`src/rtl/pe_inject_scheduler.sv`:
```
// pe_inject_scheduler: credit-based injection scheduler sharing one 20-bit
// flit link between N processing-element sources. Round-robin arbitration
// is locked per packet (head..tail), and downstream buffer credits returned
// on ci keep the router input buffer from overflowing.
module pe_inject_scheduler #(
  parameter int N       = 4,  // number of requesting sources (2..8)
  parameter int CREDITS = 4,  // downstream buffer depth (1..7)
  parameter int CW      = 3   // credit counter width, 2^CW > CREDITS
) (
  input  logic            clk,
  input  logic            RST,        // asynchronous, active low
  input  logic [N-1:0]    req_valid,
  input  logic [20*N-1:0] req_data,
  output logic [N-1:0]    req_ready,
  input  logic            ci,
  output logic [19:0]     dataout,
  output logic            out_valid,
  output logic [CW-1:0]   credits,
  output logic            proto_err
);

  localparam int          IW       = (N > 1) ? $clog2(N) : 1;
  localparam logic [CW-1:0] CRED_MAX = CW'(CREDITS);

  typedef enum logic { ST_IDLE, ST_LOCK } state_e;

  typedef enum logic [1:0] {
    FT_BODY   = 2'b00,
    FT_TAIL   = 2'b01,
    FT_HEAD   = 2'b10,
    FT_SINGLE = 2'b11
  } flit_type_e;

  state_e          state_q, state_d;
  logic [IW-1:0]   owner_q, owner_d;
  logic [IW-1:0]   rr_ptr_q, rr_ptr_d;
  logic [CW-1:0]   credits_q, credits_d;
  logic [19:0]     dataout_q, dataout_d;
  logic            out_valid_q, out_valid_d;
  logic            proto_err_q, proto_err_d;

  logic            grant_found;
  logic [IW-1:0]   grant_idx;
  logic            send;
  logic [19:0]     sel_flit;
  flit_type_e      sel_type;

  // Pick the candidate source: round-robin search in IDLE, the owner in LOCK.
  // NOTE: every variable assigned in an always_comb gets a default at the top,
  // so no path through the block leaves it unassigned and no latch is inferred.
  always_comb begin
    int idx;
    grant_found = 1'b0;
    grant_idx   = '0;
    idx         = 0;
    if (state_q == ST_IDLE) begin
      for (int k = 1; k <= N; k++) begin
        idx = int'(rr_ptr_q) + k;
        if (idx >= N) idx = idx - N;
        if (!grant_found && req_valid[idx]) begin
          grant_found = 1'b1;
          grant_idx   = IW'(idx);
        end
      end
    end else begin
      grant_idx   = owner_q;
      grant_found = req_valid[owner_q];
    end
  end

  // One-hot ready to the candidate only while a downstream credit is available;
  // also select the candidate's flit for the output register.
  always_comb begin
    req_ready = '0;
    sel_flit  = '0;
    if (grant_found && (credits_q != '0)) req_ready[grant_idx] = 1'b1;
    for (int i = 0; i < N; i++) begin
      if (grant_idx == IW'(i)) sel_flit = req_data[i*20 +: 20];
    end
    sel_type = flit_type_e'(sel_flit[19:18]);
    send     = |(req_valid & req_ready);
  end

  // Next-state: packet lock FSM, round-robin pointer, credits, output flit.
  always_comb begin
    state_d     = state_q;
    owner_d     = owner_q;
    rr_ptr_d    = rr_ptr_q;
    credits_d   = credits_q;
    proto_err_d = proto_err_q;
    dataout_d   = dataout_q;
    out_valid_d = send;

    if (send) begin
      dataout_d = sel_flit;
      unique case (state_q)
        ST_IDLE: begin
          rr_ptr_d = grant_idx;
          unique case (sel_type)
            FT_HEAD: begin
              state_d = ST_LOCK;
              owner_d = grant_idx;
            end
            FT_SINGLE: state_d = ST_IDLE;
            default:   proto_err_d = 1'b1;  // body/tail without a head
          endcase
        end
        ST_LOCK: begin
          unique case (sel_type)
            FT_TAIL: state_d = ST_IDLE;
            FT_BODY: state_d = ST_LOCK;
            default: proto_err_d = 1'b1;    // head inside a packet: restart, keep lock
          endcase
        end
        default: state_d = ST_IDLE;
      endcase
    end

    // A credit returned this cycle only becomes usable next cycle.
    if (send && !ci) begin
      credits_d = credits_q - CW'(1);
    end else if (!send && ci) begin
      if (credits_q == CRED_MAX) proto_err_d = 1'b1;
      else                       credits_d   = credits_q + CW'(1);
    end
  end

  // State registers; reset drops any lock and restores the full credit count.
  // NOTE: sequential state uses non-blocking assignments so every flop samples
  // the pre-edge values of the others, independent of statement order.
  always_ff @(posedge clk or negedge RST) begin
    if (!RST) begin
      state_q     <= ST_IDLE;
      owner_q     <= '0;
      rr_ptr_q    <= '0;
      credits_q   <= CRED_MAX;
      dataout_q   <= '0;
      out_valid_q <= 1'b0;
      proto_err_q <= 1'b0;
    end else begin
      state_q     <= state_d;
      owner_q     <= owner_d;
      rr_ptr_q    <= rr_ptr_d;
      credits_q   <= credits_d;
      dataout_q   <= dataout_d;
      out_valid_q <= out_valid_d;
      proto_err_q <= proto_err_d;
    end
  end

  assign dataout   = dataout_q;
  assign out_valid = out_valid_q;
  assign credits   = credits_q;
  assign proto_err = proto_err_q;

endmodule

```
`config.mk`:
```
export PLATFORM = asap7
export DESIGN_NAME = pe_inject_scheduler
export DESIGN_NICKNAME = d
export VERILOG_FILES = /design/src/rtl/pe_inject_scheduler.sv
export SDC_FILE = /design/constraint.sdc
export NUM_CORES = 1
export LEC_CHECK = 0
export BUFFER_PORTS_ARGS = -buffer_cell BUFx2_ASAP7_75t_R
export CAP_MARGIN = 10
export CORE_UTILIZATION = 35
export CORNER = BC
export CTS_CLUSTER_SIZE = 20
export DETAILED_ROUTE_END_ITERATION = 12
export GPL_TIMING_DRIVEN = 0
export PLACE_DENSITY = 0.67
export SYNTH_ARGS = -nofsm -noshare
export SYNTH_HDL_FRONTEND = slang
export SYNTH_SLANG_ARGS = --single-unit
```
`constraint.sdc`:
```
# times in ps, capacitances in fF
create_clock -name clk -period 790 [get_ports clk]
set_clock_uncertainty 5 [all_clocks]
set_input_delay 158 -clock clk [delete_from_list [all_inputs] [get_ports clk]]
set_output_delay 158 -clock clk [all_outputs]
set_load 0.5 [all_outputs]
```
==> results of run 1 <==
## metrics by stage
| step | std cells | util [%] | power, mW |
|---|---|---|---|
| detailed placement | 487 | 47.9 | 0.593 |
| global placement | 487 | 47.9 | 0.591 |
| floorplan | 303 | - | 0.509 |
| finish | 494 | 48.5 | 0.625 |
| global route | 494 | 48.5 | 0.651 |
| CTS | 494 | 48.5 | 0.627 |
## per-layer routing
metal  wire length (µm)  track usage, %  vias to the layer above
M6                    0               0                        0
M2                  306            14.8                     1591
M4                  123            5.29                       59
M3                  413            16.0                      200
M5                   61            2.96                        0
M1                    -               -                     1217
M7                    0               0                        -
## placed cells by master (no fill, tap or decap), types with 4 or more instances in the layout
cell type | synthesis | final
OA22x2 | 27 | 27
NOR2x1 | 6 | 6
AO222x2 | 4 | 4
AND2x2 | 29 | 29
AND3x1 | 9 | 9
BUFx2 | 10 | 127
AO21x1 | 38 | 38
OA21x2 | 20 | 20
OA211x2 | 5 | 5
INVx1 | 36 | 36
OR4x1 | 4 | 4
OAI21x1 | 4 | 4
OR3x1 | 11 | 11
TIEHIx1 | 1 | 30
BUFx3 | 7 | 7
DFFASRHQNx1 | 30 | 30
NAND2x1 | 12 | 12
## power breakdown
part / total, mW / internal, mW / switching, mW
Combinational: 0.469 / 0.252 / 0.217
Clock: 0.0347 / 0.0149 / 0.0198
Sequential: 0.121 / 0.107 / 0.0146
## cell families (layout without fill, tap and decap cells)
kind of cell,count (synthesis),after routing,share of synthesized area (%)
AO/OA/AOI/OAI,102,102,33.9
AND/OR/NAND/NOR,80,80,21.5
buffers and inverters,59,178,10.3
flip-flops,30,30,33.2
XOR/XNOR,2,2,0.938
other,1,30,0.128
## sequential cells by signal, indices dropped and copies added (netlist names)
register / flops
state_q: 1
proto_err: 1
owner_q: 2
out_valid: 1
rr_ptr_q: 2
credits: 3
dataout: 20
## cell type report
type	count	area share (%)
flip-flops and latches	30	24.5
clock buffers	6	1.16
multi-input cells	184	41.6
clock inverters	1	0.157
inverters	39	3.84
plain buffers	20	3.77
well taps	72	4.53
repair buffers	112	17.6
tie cells	30	2.83
## worst register-to-register path, stage delays in order (launching register included)
cell and delay (ps):
DFFASRHQNx1 55, INVx1 24, AND3x1 22, OA211x2 23, OAI21x1 24, OR3x1 25, OA211x2 27, BUFx3 17
OR4x1 30, OAI21x1 7
## path summary, 6_finish.rpt
kind,start,slack (ps),cells past startpoint,end
worst max register to register,rr_ptr_q[0],520,9,owner_q[1]
worst max-delay path,req_valid[3],265,11,req_ready[3]
worst min-delay path,owner_q[1],42,1,owner_q[1]
min in group asynchronous,RST,130,1,credits[1]
worst min register to register,owner_q[1],42,1,owner_q[1]
max in group asynchronous,RST,608,1,credits[2]
==> reports/qor.csv, run 1 <==
stage;metric;value;unit
status;status;finished, final reports clean;
die;die_h;11.9;µm
min_path;hp-class;flip-flop to flip-flop;
synthesis;synthTopCellsByArea;DFFASRHQNx1, OA22x2, AO21x1;
setup_path;cp-start-kind;primary input;
synthesis;yosys.area.top_type;DFFASRHQNx1;
synthesis;ys_types;30;
die;ioPinCount;116;
placed_design;pre_cts_ws;266;ps
placed_design;placed_cell_area;45.7;µm²
placed_design;dp_hpwl;726;µm
setup_path;cpLargestDelayFamily;buffers and inverters;
placed_design;numPortBuffers;112;
synthesis;synth_ff_type;DFFASRHQNx1;
synthesis;syn_area;34.2;µm²
global_routing;overflow;0;
synthesis;avgSynthCellArea;0.125;µm²
run;cap_violations;0;
setup_path;crit_slowest_cell;OR3x1;
setup_path;path_max_fanout;10;
drt;totalWireLength;904;µm
finish;regArea;11.4;µm²
cts;cts_tree;done;
synthesis;ys_seq_area_share;33.2;%
timing;period_minus_slack;525;ps
cts;clock_latency;36;ps
cts;cts-root-buf;BUFx2;
setup_path;path_class;primary input to output port;
timing;rsz0062_at_grt;false;
timing;setup_viol;0;
cts;path_clk_slew;20;ps
die;rows;36;
global_routing;grt_usage;7.92;%
global_routing;grt_pass1_vias;3083;
timing;fin_setup_tns;0;ps
setup_path;cp_data_required_time;627;ps
timing;drv_slew;0;
finish;final_layout_size_suffix_gt1_share;55.2;%
drt;dr.pass1.iters;3;
pwr;ir_worst_vdd;3.02;mV
synthesis;synth.most_common_cell;AO21x1;
setup_path;arrival;362;ps
timing;finalCritPeriodShare;66.5;%
die;dieArea;141;µm²
finish;diodes;0;
setup_path;critPathMaxStageDelay;30;ps
die;dieWidth;11.9;µm
drt;wire_per_inst;1.83;µm
cts;cts_buffers;5;
synthesis;synth_seq_cells;30;
finish;fin_area;46.3;µm²
finish;nNetsFinal;509;
synthesis;syn-instance-count;274;
cts;cts_setup_buffers;0;
setup_path;crit_chain;BUFx2 -> INVx1 -> AO21x1 -> AO21x1 -> AOI221x1 -> BUFx6f -> INVx2 -> OR3x1 -> BUFx3 -> INVx1 -> BUFx2;
cts;hold_buffers;0;
setup_path;cp_num_buf_inv;7;
drt;viasPerCell;6.21;
drt;drc;0;
synthesis;yosys_warnings;1;
cts;htreeDepth;2;
finish;area_delta_synth_final;35.5;%
timing;worstMarginPinSlew;104;ps
timing;slew_headroom;67.5;%
cts;cts_resized;0;
synthesis;async_flop_share;100;%
synthesis;yosysTopAreaCellShare;33.2;%
setup_path;end_kind;output port;
cts;clock_sinks;30;
timing;setup_ws;265;ps
timing;hold_slack;42.2;ps
finish;multi_input_area;19.3;µm²
global_routing;grt_pass1_wl;1400;µm
timing;fmax;1900;MHz
die;initial_utilization;35.8;%
synthesis;synth_commonest_cells;AO21x1, INVx1, DFFASRHQNx1;
drt;drt_iter0_drc;42;
drt;ant_nets;0;
pwr;power_leakage;24.0;nW
global_routing;grt_max_degree;31;
cts;clock_path_buffers;2;
placed_design;gp_congestion;0.552;
finish;n_fill_cell;565;
drt;via_count;3067;
pwr;power_density;13500;mW/mm²
die;core;95.5;µm²
timing;final_hold_viol_count;0;
Note: power is estimated with default switching activity, not from simulation.
==> run 2: changes to the inputs <==
- PLACE_DENSITY: 0.67 -> 0.69
- clock period: 790 -> 450 ps (I/O delays scaled with it)
==> run 2 against run 1 <==
Compared with the run above:
- total power up 79%
- clock power is 130% higher
- sequential power up 76%
==> reports/qor.csv, run 2 (synthesis gave the netlist of run 1 again) <==
stage;metric;value;unit;change
die;die_h;11.9;µm;unchanged
drt;totalWireLength;896;µm;-0.88%
die;initial_utilization;35.8;%;unchanged
pwr;power_leakage;24.3;nW;+1.1%
pwr;clockPowerShare;7.1;%;+1.6 points
drt;viasPerCell;6.18;;-0.49%
finish;layout.cells.non_filler;494;;unchanged
global_routing;grt_usage;7.84;%;-0.084 points
status;status;finished, final reports clean;;
cts;cts_buffers;5;;unchanged
cts;cts_resized;0;;unchanged
cts;clock_path_buffers;2;;unchanged
die;core;95.5;µm²;unchanged
finish;layout_common_cells;BUFx2, AO21x1, INVx1;;
timing;setup_ws;62.1;ps;-202 ps
finish;diodes;0;;unchanged
pwr;p_sw;441;µW;+76%
pwr;p_comb_share;73.8;%;-1.2 points
timing;rsz0062_at_grt;false;;
min_path;worst_hold_path.endpoint;dataout[19];;
timing;fmax;2580;MHz;
die;rows;36;;unchanged
placed_design;placed_cell_area;45.7;µm²;unchanged
global_routing;overflow;0;;unchanged
drt;via_count;3052;;-0.49%
cts;hold_buffers;0;;unchanged
placed_design;numPortBuffers;112;;unchanged
timing;period_minus_slack;388;ps;
placed_design;dp_hpwl;711;µm;-2.1%
global_routing;grt_pass1_wl;1390;µm;-0.57%
drt;dr.pass1.iters;3;;unchanged
setup_path;end_kind;output port;;
cts;path_clk_slew;21;ps;+2 ps
drt;drt_iter0_drc;41;;-2.4%
cts;clock_latency;37;ps;about the same
setup_path;path_max_fanout;10;;unchanged
global_routing;grt_max_degree;31;;unchanged
pwr;ir_worst_vdd;5.54;mV;+83%
min_path;hp-class;flip-flop to flip-flop;;
setup_path;path_class;primary input to output port;;
setup_path;r2r_slack;179;ps;-341 ps
run;cap_violations;0;;unchanged
timing;setup_viol;0;;unchanged
drt;wire_per_inst;1.81;µm;-0.88%
cts;cts_setup_buffers;0;;unchanged
finish;regArea;11.4;µm²;unchanged
cts;htreeDepth;2;;unchanged
pwr;sequentialPowerShare;19.1;%;-0.3 points
cts;cts-root-buf;BUFx2;;
die;dieArea;141;µm²;unchanged
pwr;power_density;24000;mW/mm²;+78%
finish;final_common_cell;BUFx2;;
finish;n_fill_cell;578;;+2.3%
finish;nNetsFinal;509;;unchanged
die;ioPinCount;116;;unchanged
timing;final_hold_viol_count;0;;unchanged
global_routing;grt_pass1_vias;3069;;-0.45%
min_path;worstHoldStart;dataout[19];;
finish;area_delta_synth_final;36.1;%;
setup_path;cp_data_required_time;355;ps;-272 ps
finish;largest_reg_flops;20;;unchanged
setup_path;reg2reg_to;dataout[13];;
pwr;internal-power;675;µW;+81%
die;dieWidth;11.9;µm;unchanged
drt;ant_nets;0;;unchanged
placed_design;gp_congestion;0.566;;+2.4%
setup_path;arrival;293;ps;-70 ps
finish;final_layout_size_suffix_gt1_share;55.2;%;unchanged
setup_path;rr_worst_depth;11;;+2
placed_design;place_inst;487;;unchanged
cts;clock_sinks;30;;unchanged
setup_path;r2r-start;rr_ptr_q[1];;
timing;finalCritPeriodShare;86.2;%;
cts;cts_tree;done;;
setup_path;cp-start-kind;primary input;;
finish;multi_input_area;19.3;µm²;unchanged
placed_design;pre_cts_ws;62.5;ps;-204 ps
drt;drc;0;;unchanged
timing;slew_headroom;64.5;%;-3.0 points
min_path;whs_path_depth;2;;+1
timing;drv_slew;0;;unchanged
timing;worstMarginPinSlew;114;ps;+9.49 ps
timing;fin_setup_tns;0;ps;unchanged
pwr;swShare;39.5;%;-0.63 points
finish;fin_util;48.7;%;+0.23 points
finish;fin_area;46.6;µm²;+0.47%
run 2: cell type report:
type,instances,area share [%]
Buffer,20,3.76
Clock buffer,7,1.78
Inverter,39,3.82
Multi-Input combinational cell,184,41.4
Sequential cell,30,24.4
Tap cell,72,4.51
Tie cell,30,2.82
Timing Repair Buffer,112,17.5
run 2: power groups by stage:
| stage | clock network, mW | registers [mW] | logic, mW |
|---|---|---|---|
| finish | 0.0795 | 0.213 | 0.824 |
| global route | 0.0828 | 0.216 | 0.862 |
| CTS | 0.0798 | 0.214 | 0.827 |
| detailed placement | 0 | 0.217 | 0.824 |
| global placement | 0 | 0.216 | 0.819 |
| floorplan | 0 | 0.214 | 0.679 |
run 2: routing by layer:
metal / vias to the layer above / routed length [µm] / global-route usage (%)
M2: 1548 / 298 / 15.0
M7: - / 0 / 0
M4: 69 / 120 / 4.80
M3: 218 / 410 / 15.6
M5: 0 / 67 / 3.20
M6: 0 / 0 / 0
M1: 1217 / - / -
run 2: worst max path at each step:
stage	from	endpoint	slack, ps	cells after the start
final	req_valid[3]	req_ready[3]	62	11
after floorplan	req_valid[1]	req_ready[3]	102	10
after CTS	req_valid[3]	req_ready[3]	62	11
after global placement	req_valid[3]	req_ready[3]	63	11
after global routing	req_valid[3]	req_ready[3]	53	11
after detailed placement	req_valid[3]	req_ready[3]	62	11
run 2: through the flow:
step           total power [mW]  hold slack (ps)
5_1_grt                    1.16             44.9
3_5_place_dp               1.04             43.4
3_3_place_gp               1.04             41.8
4_1_cts                    1.12             43.5
6_report                   1.12             43.2
2_1_floorplan             0.893             38.8
run 2: worst max-delay path, stage by stage:
cell      delay, ps
BUFx2            17
INVx1            15
AO21x1           18
AO21x1           16
AOI221x1         25
BUFx6f           24
INVx2             8
OR3x1            30
BUFx3            24
INVx1             8
BUFx2            13
==> run 3: changes to the inputs <==
- ABC_AREA: unset -> 1
- PLACE_DENSITY: 0.69 -> 0.66
- clock period: 450 -> 370 ps (I/O delays scaled with it)
==> run 3 against run 2 <==
Compared with the run above:
- sequential share of layout area shrank 3.2 points
- routed wire length grew 14%
- register-to-register slack lost 130 ps
- count of clock-buffer cells in the layout shrank 1
- first-iteration DRC count grew 9.8%
- synthesized cell count grew 23%
- critical path depth grew 2
- core utilization shrank 1.1 points
- total power grew 28%
- sequential power grew 22%
- final area grew 15%
- critical path type is now flip-flop to output port
- critical endpoint unchanged
- largest cell class unchanged
- highest routed layer unchanged
==> reports/qor.csv, run 3 <==
stage;metric;value;unit;change
cts;hold_buffers;0;;unchanged
setup_path;cp_num_buf_inv;4;;-3
drt;wl_m2;419;µm;+41%
placed_design;numPortBuffers;115;;+2.7%
pwr;power_leakage;27.3;nW;+13%
setup_path;path_common_cell;NOR2x1;;
synthesis;synth_xor_area_share;1.19;%;+0.26 points
synthesis;yosysTopAreaCellShare;28.2;%;-5.0 points
run;cap_violations;0;;unchanged
synthesis;yosys_warnings;1;;unchanged
synthesis;avgSynthCellArea;0.119;µm²;-4.4%
synthesis;async_flop_share;100;%;unchanged
setup_path;end_kind;output port;;
setup_path;crit_slowest_cell;DFFASRHQNx1;;
status;status;finished, final reports clean;;
finish;final_common_cell;BUFx2;;
cts;cts_buffers;5;;unchanged
drt;wire_per_inst;1.79;µm;-1.5%
setup_path;cpLargestDelayFamily;simple AND/OR/NAND/NOR gates;;
drt;drt_iter0_drc;45;;+9.8%
drt;wl_m3;442;µm;+7.8%
synthesis;syn_area;40.3;µm²;+18%
finish;regArea;11.4;µm²;unchanged
timing;worstMarginPinSlew;107;ps;-6.20 ps
placed_design;dp_hpwl;836;µm;+18%
cts;htreeDepth;2;;unchanged
timing;period_minus_slack;363;ps;
finish;diodes;0;;unchanged
global_routing;grt_usage;7.54;%;-0.30 points
synthesis;synthTopCellsByArea;DFFASRHQNx1, NAND2x1, NOR2x1;;
finish;multi_input_area;24.8;µm²;+29%
global_routing;grt_pass1_vias;3427;;+12%
global_routing;grt_max_degree;31;;unchanged
synthesis;synth_comb_area_leader;compound AO/OA/AOI/OAI gates;;
pwr;power_density;26700;mW/mm²;+11%
finish;fin_util;47.6;%;-1.1 points
drt;drc;0;;unchanged
setup_path;critPathMaxStageDelay;44;ps;+14 ps
cts;cts-root-buf;BUFx4;;
global_routing;grt_pass1_wl;1590;µm;+14%
die;dieWidth;12.7;µm;+7.1%
drt;dr.pass1.iters;3;;unchanged
cts;clock_sinks;30;;unchanged
synthesis;ys_seq_area_share;28.2;%;-5.0 points
finish;largest_reg_flops;20;;unchanged
timing;drv_slew;0;;unchanged
finish;n_fill_cell;629;;+8.8%
die;ioPinCount;116;;unchanged
finish;final_layout_size_suffix_gt1_share;36.5;%;-19 points
drt;viasPerCell;6.08;;-1.6%
timing;rsz0062_at_grt;true;;
finish;nNetsFinal;580;;+14%
drt;totalWireLength;1020;µm;+14%
synthesis;synth_ff_type;DFFASRHQNx1;;
synthesis;synth_commonest_cells;INVx1, NAND2x1, NOR2x1;;
finish;layout_common_cells;BUFx2, INVx1, NAND2x1;;
setup_path;cp_data_required_time;291;ps;-64 ps
global_routing;overflow;0;;unchanged
setup_path;crit_chain;BUFx6f -> INVx4 -> NAND2x1 -> NAND2x2 -> NOR2x1 -> NOR2x1 -> NAND2x1 -> OAI21x1 -> NOR2x1 -> AOI21x1 -> AND3x4 -> BUFx4f -> BUFx2;;
placed_design;gp_congestion;0.547;;-3.3%
synthesis;synth.most_common_cell;INVx1;;
min_path;hp-class;flip-flop to flip-flop;;
die;rows;39;;+8.3%
synthesis;synthAdderAreaFrac;0;%;unchanged
drt;wl_m4;111;µm;-7.5%
finish;area_delta_synth_final;33.0;%;
drt;via_count;3472;;+14%
cts;path_clk_slew;15;ps;-6 ps
cts;clock_latency;41;ps;+4 ps
timing;slew_headroom;66.4;%;+1.9 points
timing;finalCritPeriodShare;98.2;%;
die;initial_utilization;35.8;%;about the same
synthesis;synth_seq_cells;30;;unchanged
die;die_h;12.7;µm;+7.1%
drt;ant_nets;0;;unchanged
setup_path;path_class;flip-flop to output port;;
setup_path;cp-start-kind;flip-flop;;
cts;cts_tree;done;;
synthesis;ys_types;30;;unchanged
timing;setup_viol;0;;unchanged
setup_path;path_max_fanout;10;;unchanged
synthesis;synth_compound_area_share;31.7;%;-2.1 points
pwr;ir_worst_vdd;8.96;mV;+62%
setup_path;arrival;284;ps;-9 ps
synthesis;syn-instance-count;338;;+23%
cts;clock_path_buffers;2;;unchanged
die;core;113;µm²;+18%
timing;fmax;2750;MHz;
timing;final_hold_viol_count;0;;unchanged
die;dieArea;162;µm²;+15%
synthesis;synthSimpleGateAreaFrac;28.1;%;+6.6 points
synthesis;yosys.area.top_type;DFFASRHQNx1;;
pwr;power;1.43;mW;+28%
[run 3: cell types whose count changed after synthesis, moves of 12 or more]
cell     before  now
AND2x2       29    1
OAI21x1       4   16
NAND2x1      12   48
INVx1        36   61
NOR2x1        6   34
AOI21x1       0   24
OA22x2       27    0
AO22x1        0   13
[run 3: timing repair]
| action | 4_1_cts | 5_1_grt |
|---|---|---|
| setup buffers | 2 | 3 |
| pin swaps | 2 | 2 |
| resized for setup | 4 | 4 |
| gates cloned | 0 | 0 |
| endpoints found under the setup margin | 4 | 4 |
[run 3: final timing paths]
kind                        startpoint           end  slack (ps)  depth (start not counted)
setup / recovery           rr_ptr_q[0]  req_ready[3]           7                         13
hold / removal             dataout[16]   dataout[16]          34                          1
setup reg to reg           rr_ptr_q[0]       state_q          46                         16
hold reg to reg            dataout[16]   dataout[16]          34                          1
max in group asynchronous          RST    credits[2]         272                          1
min in group asynchronous          RST   dataout[10]          40                          1
[run 3: cell families after synthesis]
family,Yosys count
xor+xnor,3
simple gates,114
other cells,1
compound gates,111
buf+inv,79
flops,30
[run 3: final cells by class]
cell class | instances | area share [%]
Inverter | 64 | 5.38
Timing Repair Buffer | 120 | 16.4
Tie cell | 30 | 2.45
Tap cell | 78 | 4.24
Clock inverter | 1 | 0.136
Multi-Input combinational cell | 228 | 46.2
Clock buffer | 6 | 1.28
Sequential cell | 30 | 21.2
Buffer | 14 | 2.69
[run 3: metal layers]
metal | part of all wire, % | GRT usage (%) | vias to the layer above
M1 | - | - | 1377
M2 | 41 | 18.4 | 1813
M3 | 43 | 14.1 | 228
M4 | 11 | 2.34 | 54
M5 | 4.5 | 2.19 | 0
M6 | 0 | 0 | 0
M7 | 0 | 0 | -
[run 3: worst register-to-register path: cells and delay by family (launching register included)]
kind,cells,stage delay [ps]
AOI/OAI and AO/OA,4,72
buffers and inverters,3,62
DFF,1,44
and+or+nand+nor,9,129
[run 3: report_power, final]
group          switching, mW  internal, mW  total, mW
logic                  0.617         0.466       1.08
registers             0.0372         0.222      0.259
clock network         0.0439        0.0458     0.0897
[run 3: per-stage QoR]
step | hold slack [ps] | TNS, ps | setup WS, ps | area, µm² | std cells
finish | 33.9 | 0 | 6.67 | 53.6 | 571
global route | 35.8 | -3.94 | -2.63 | 53.6 | 571
CTS | 34.1 | 0 | 0.389 | 53.2 | 568
detailed placement | 33.8 | -39.5 | -12.3 | 52.3 | 560
global placement | 33.1 | -36.0 | -10.8 | 52.3 | 560
floorplan | 31.9 | 0 | 45.6 | 41.6 | 367
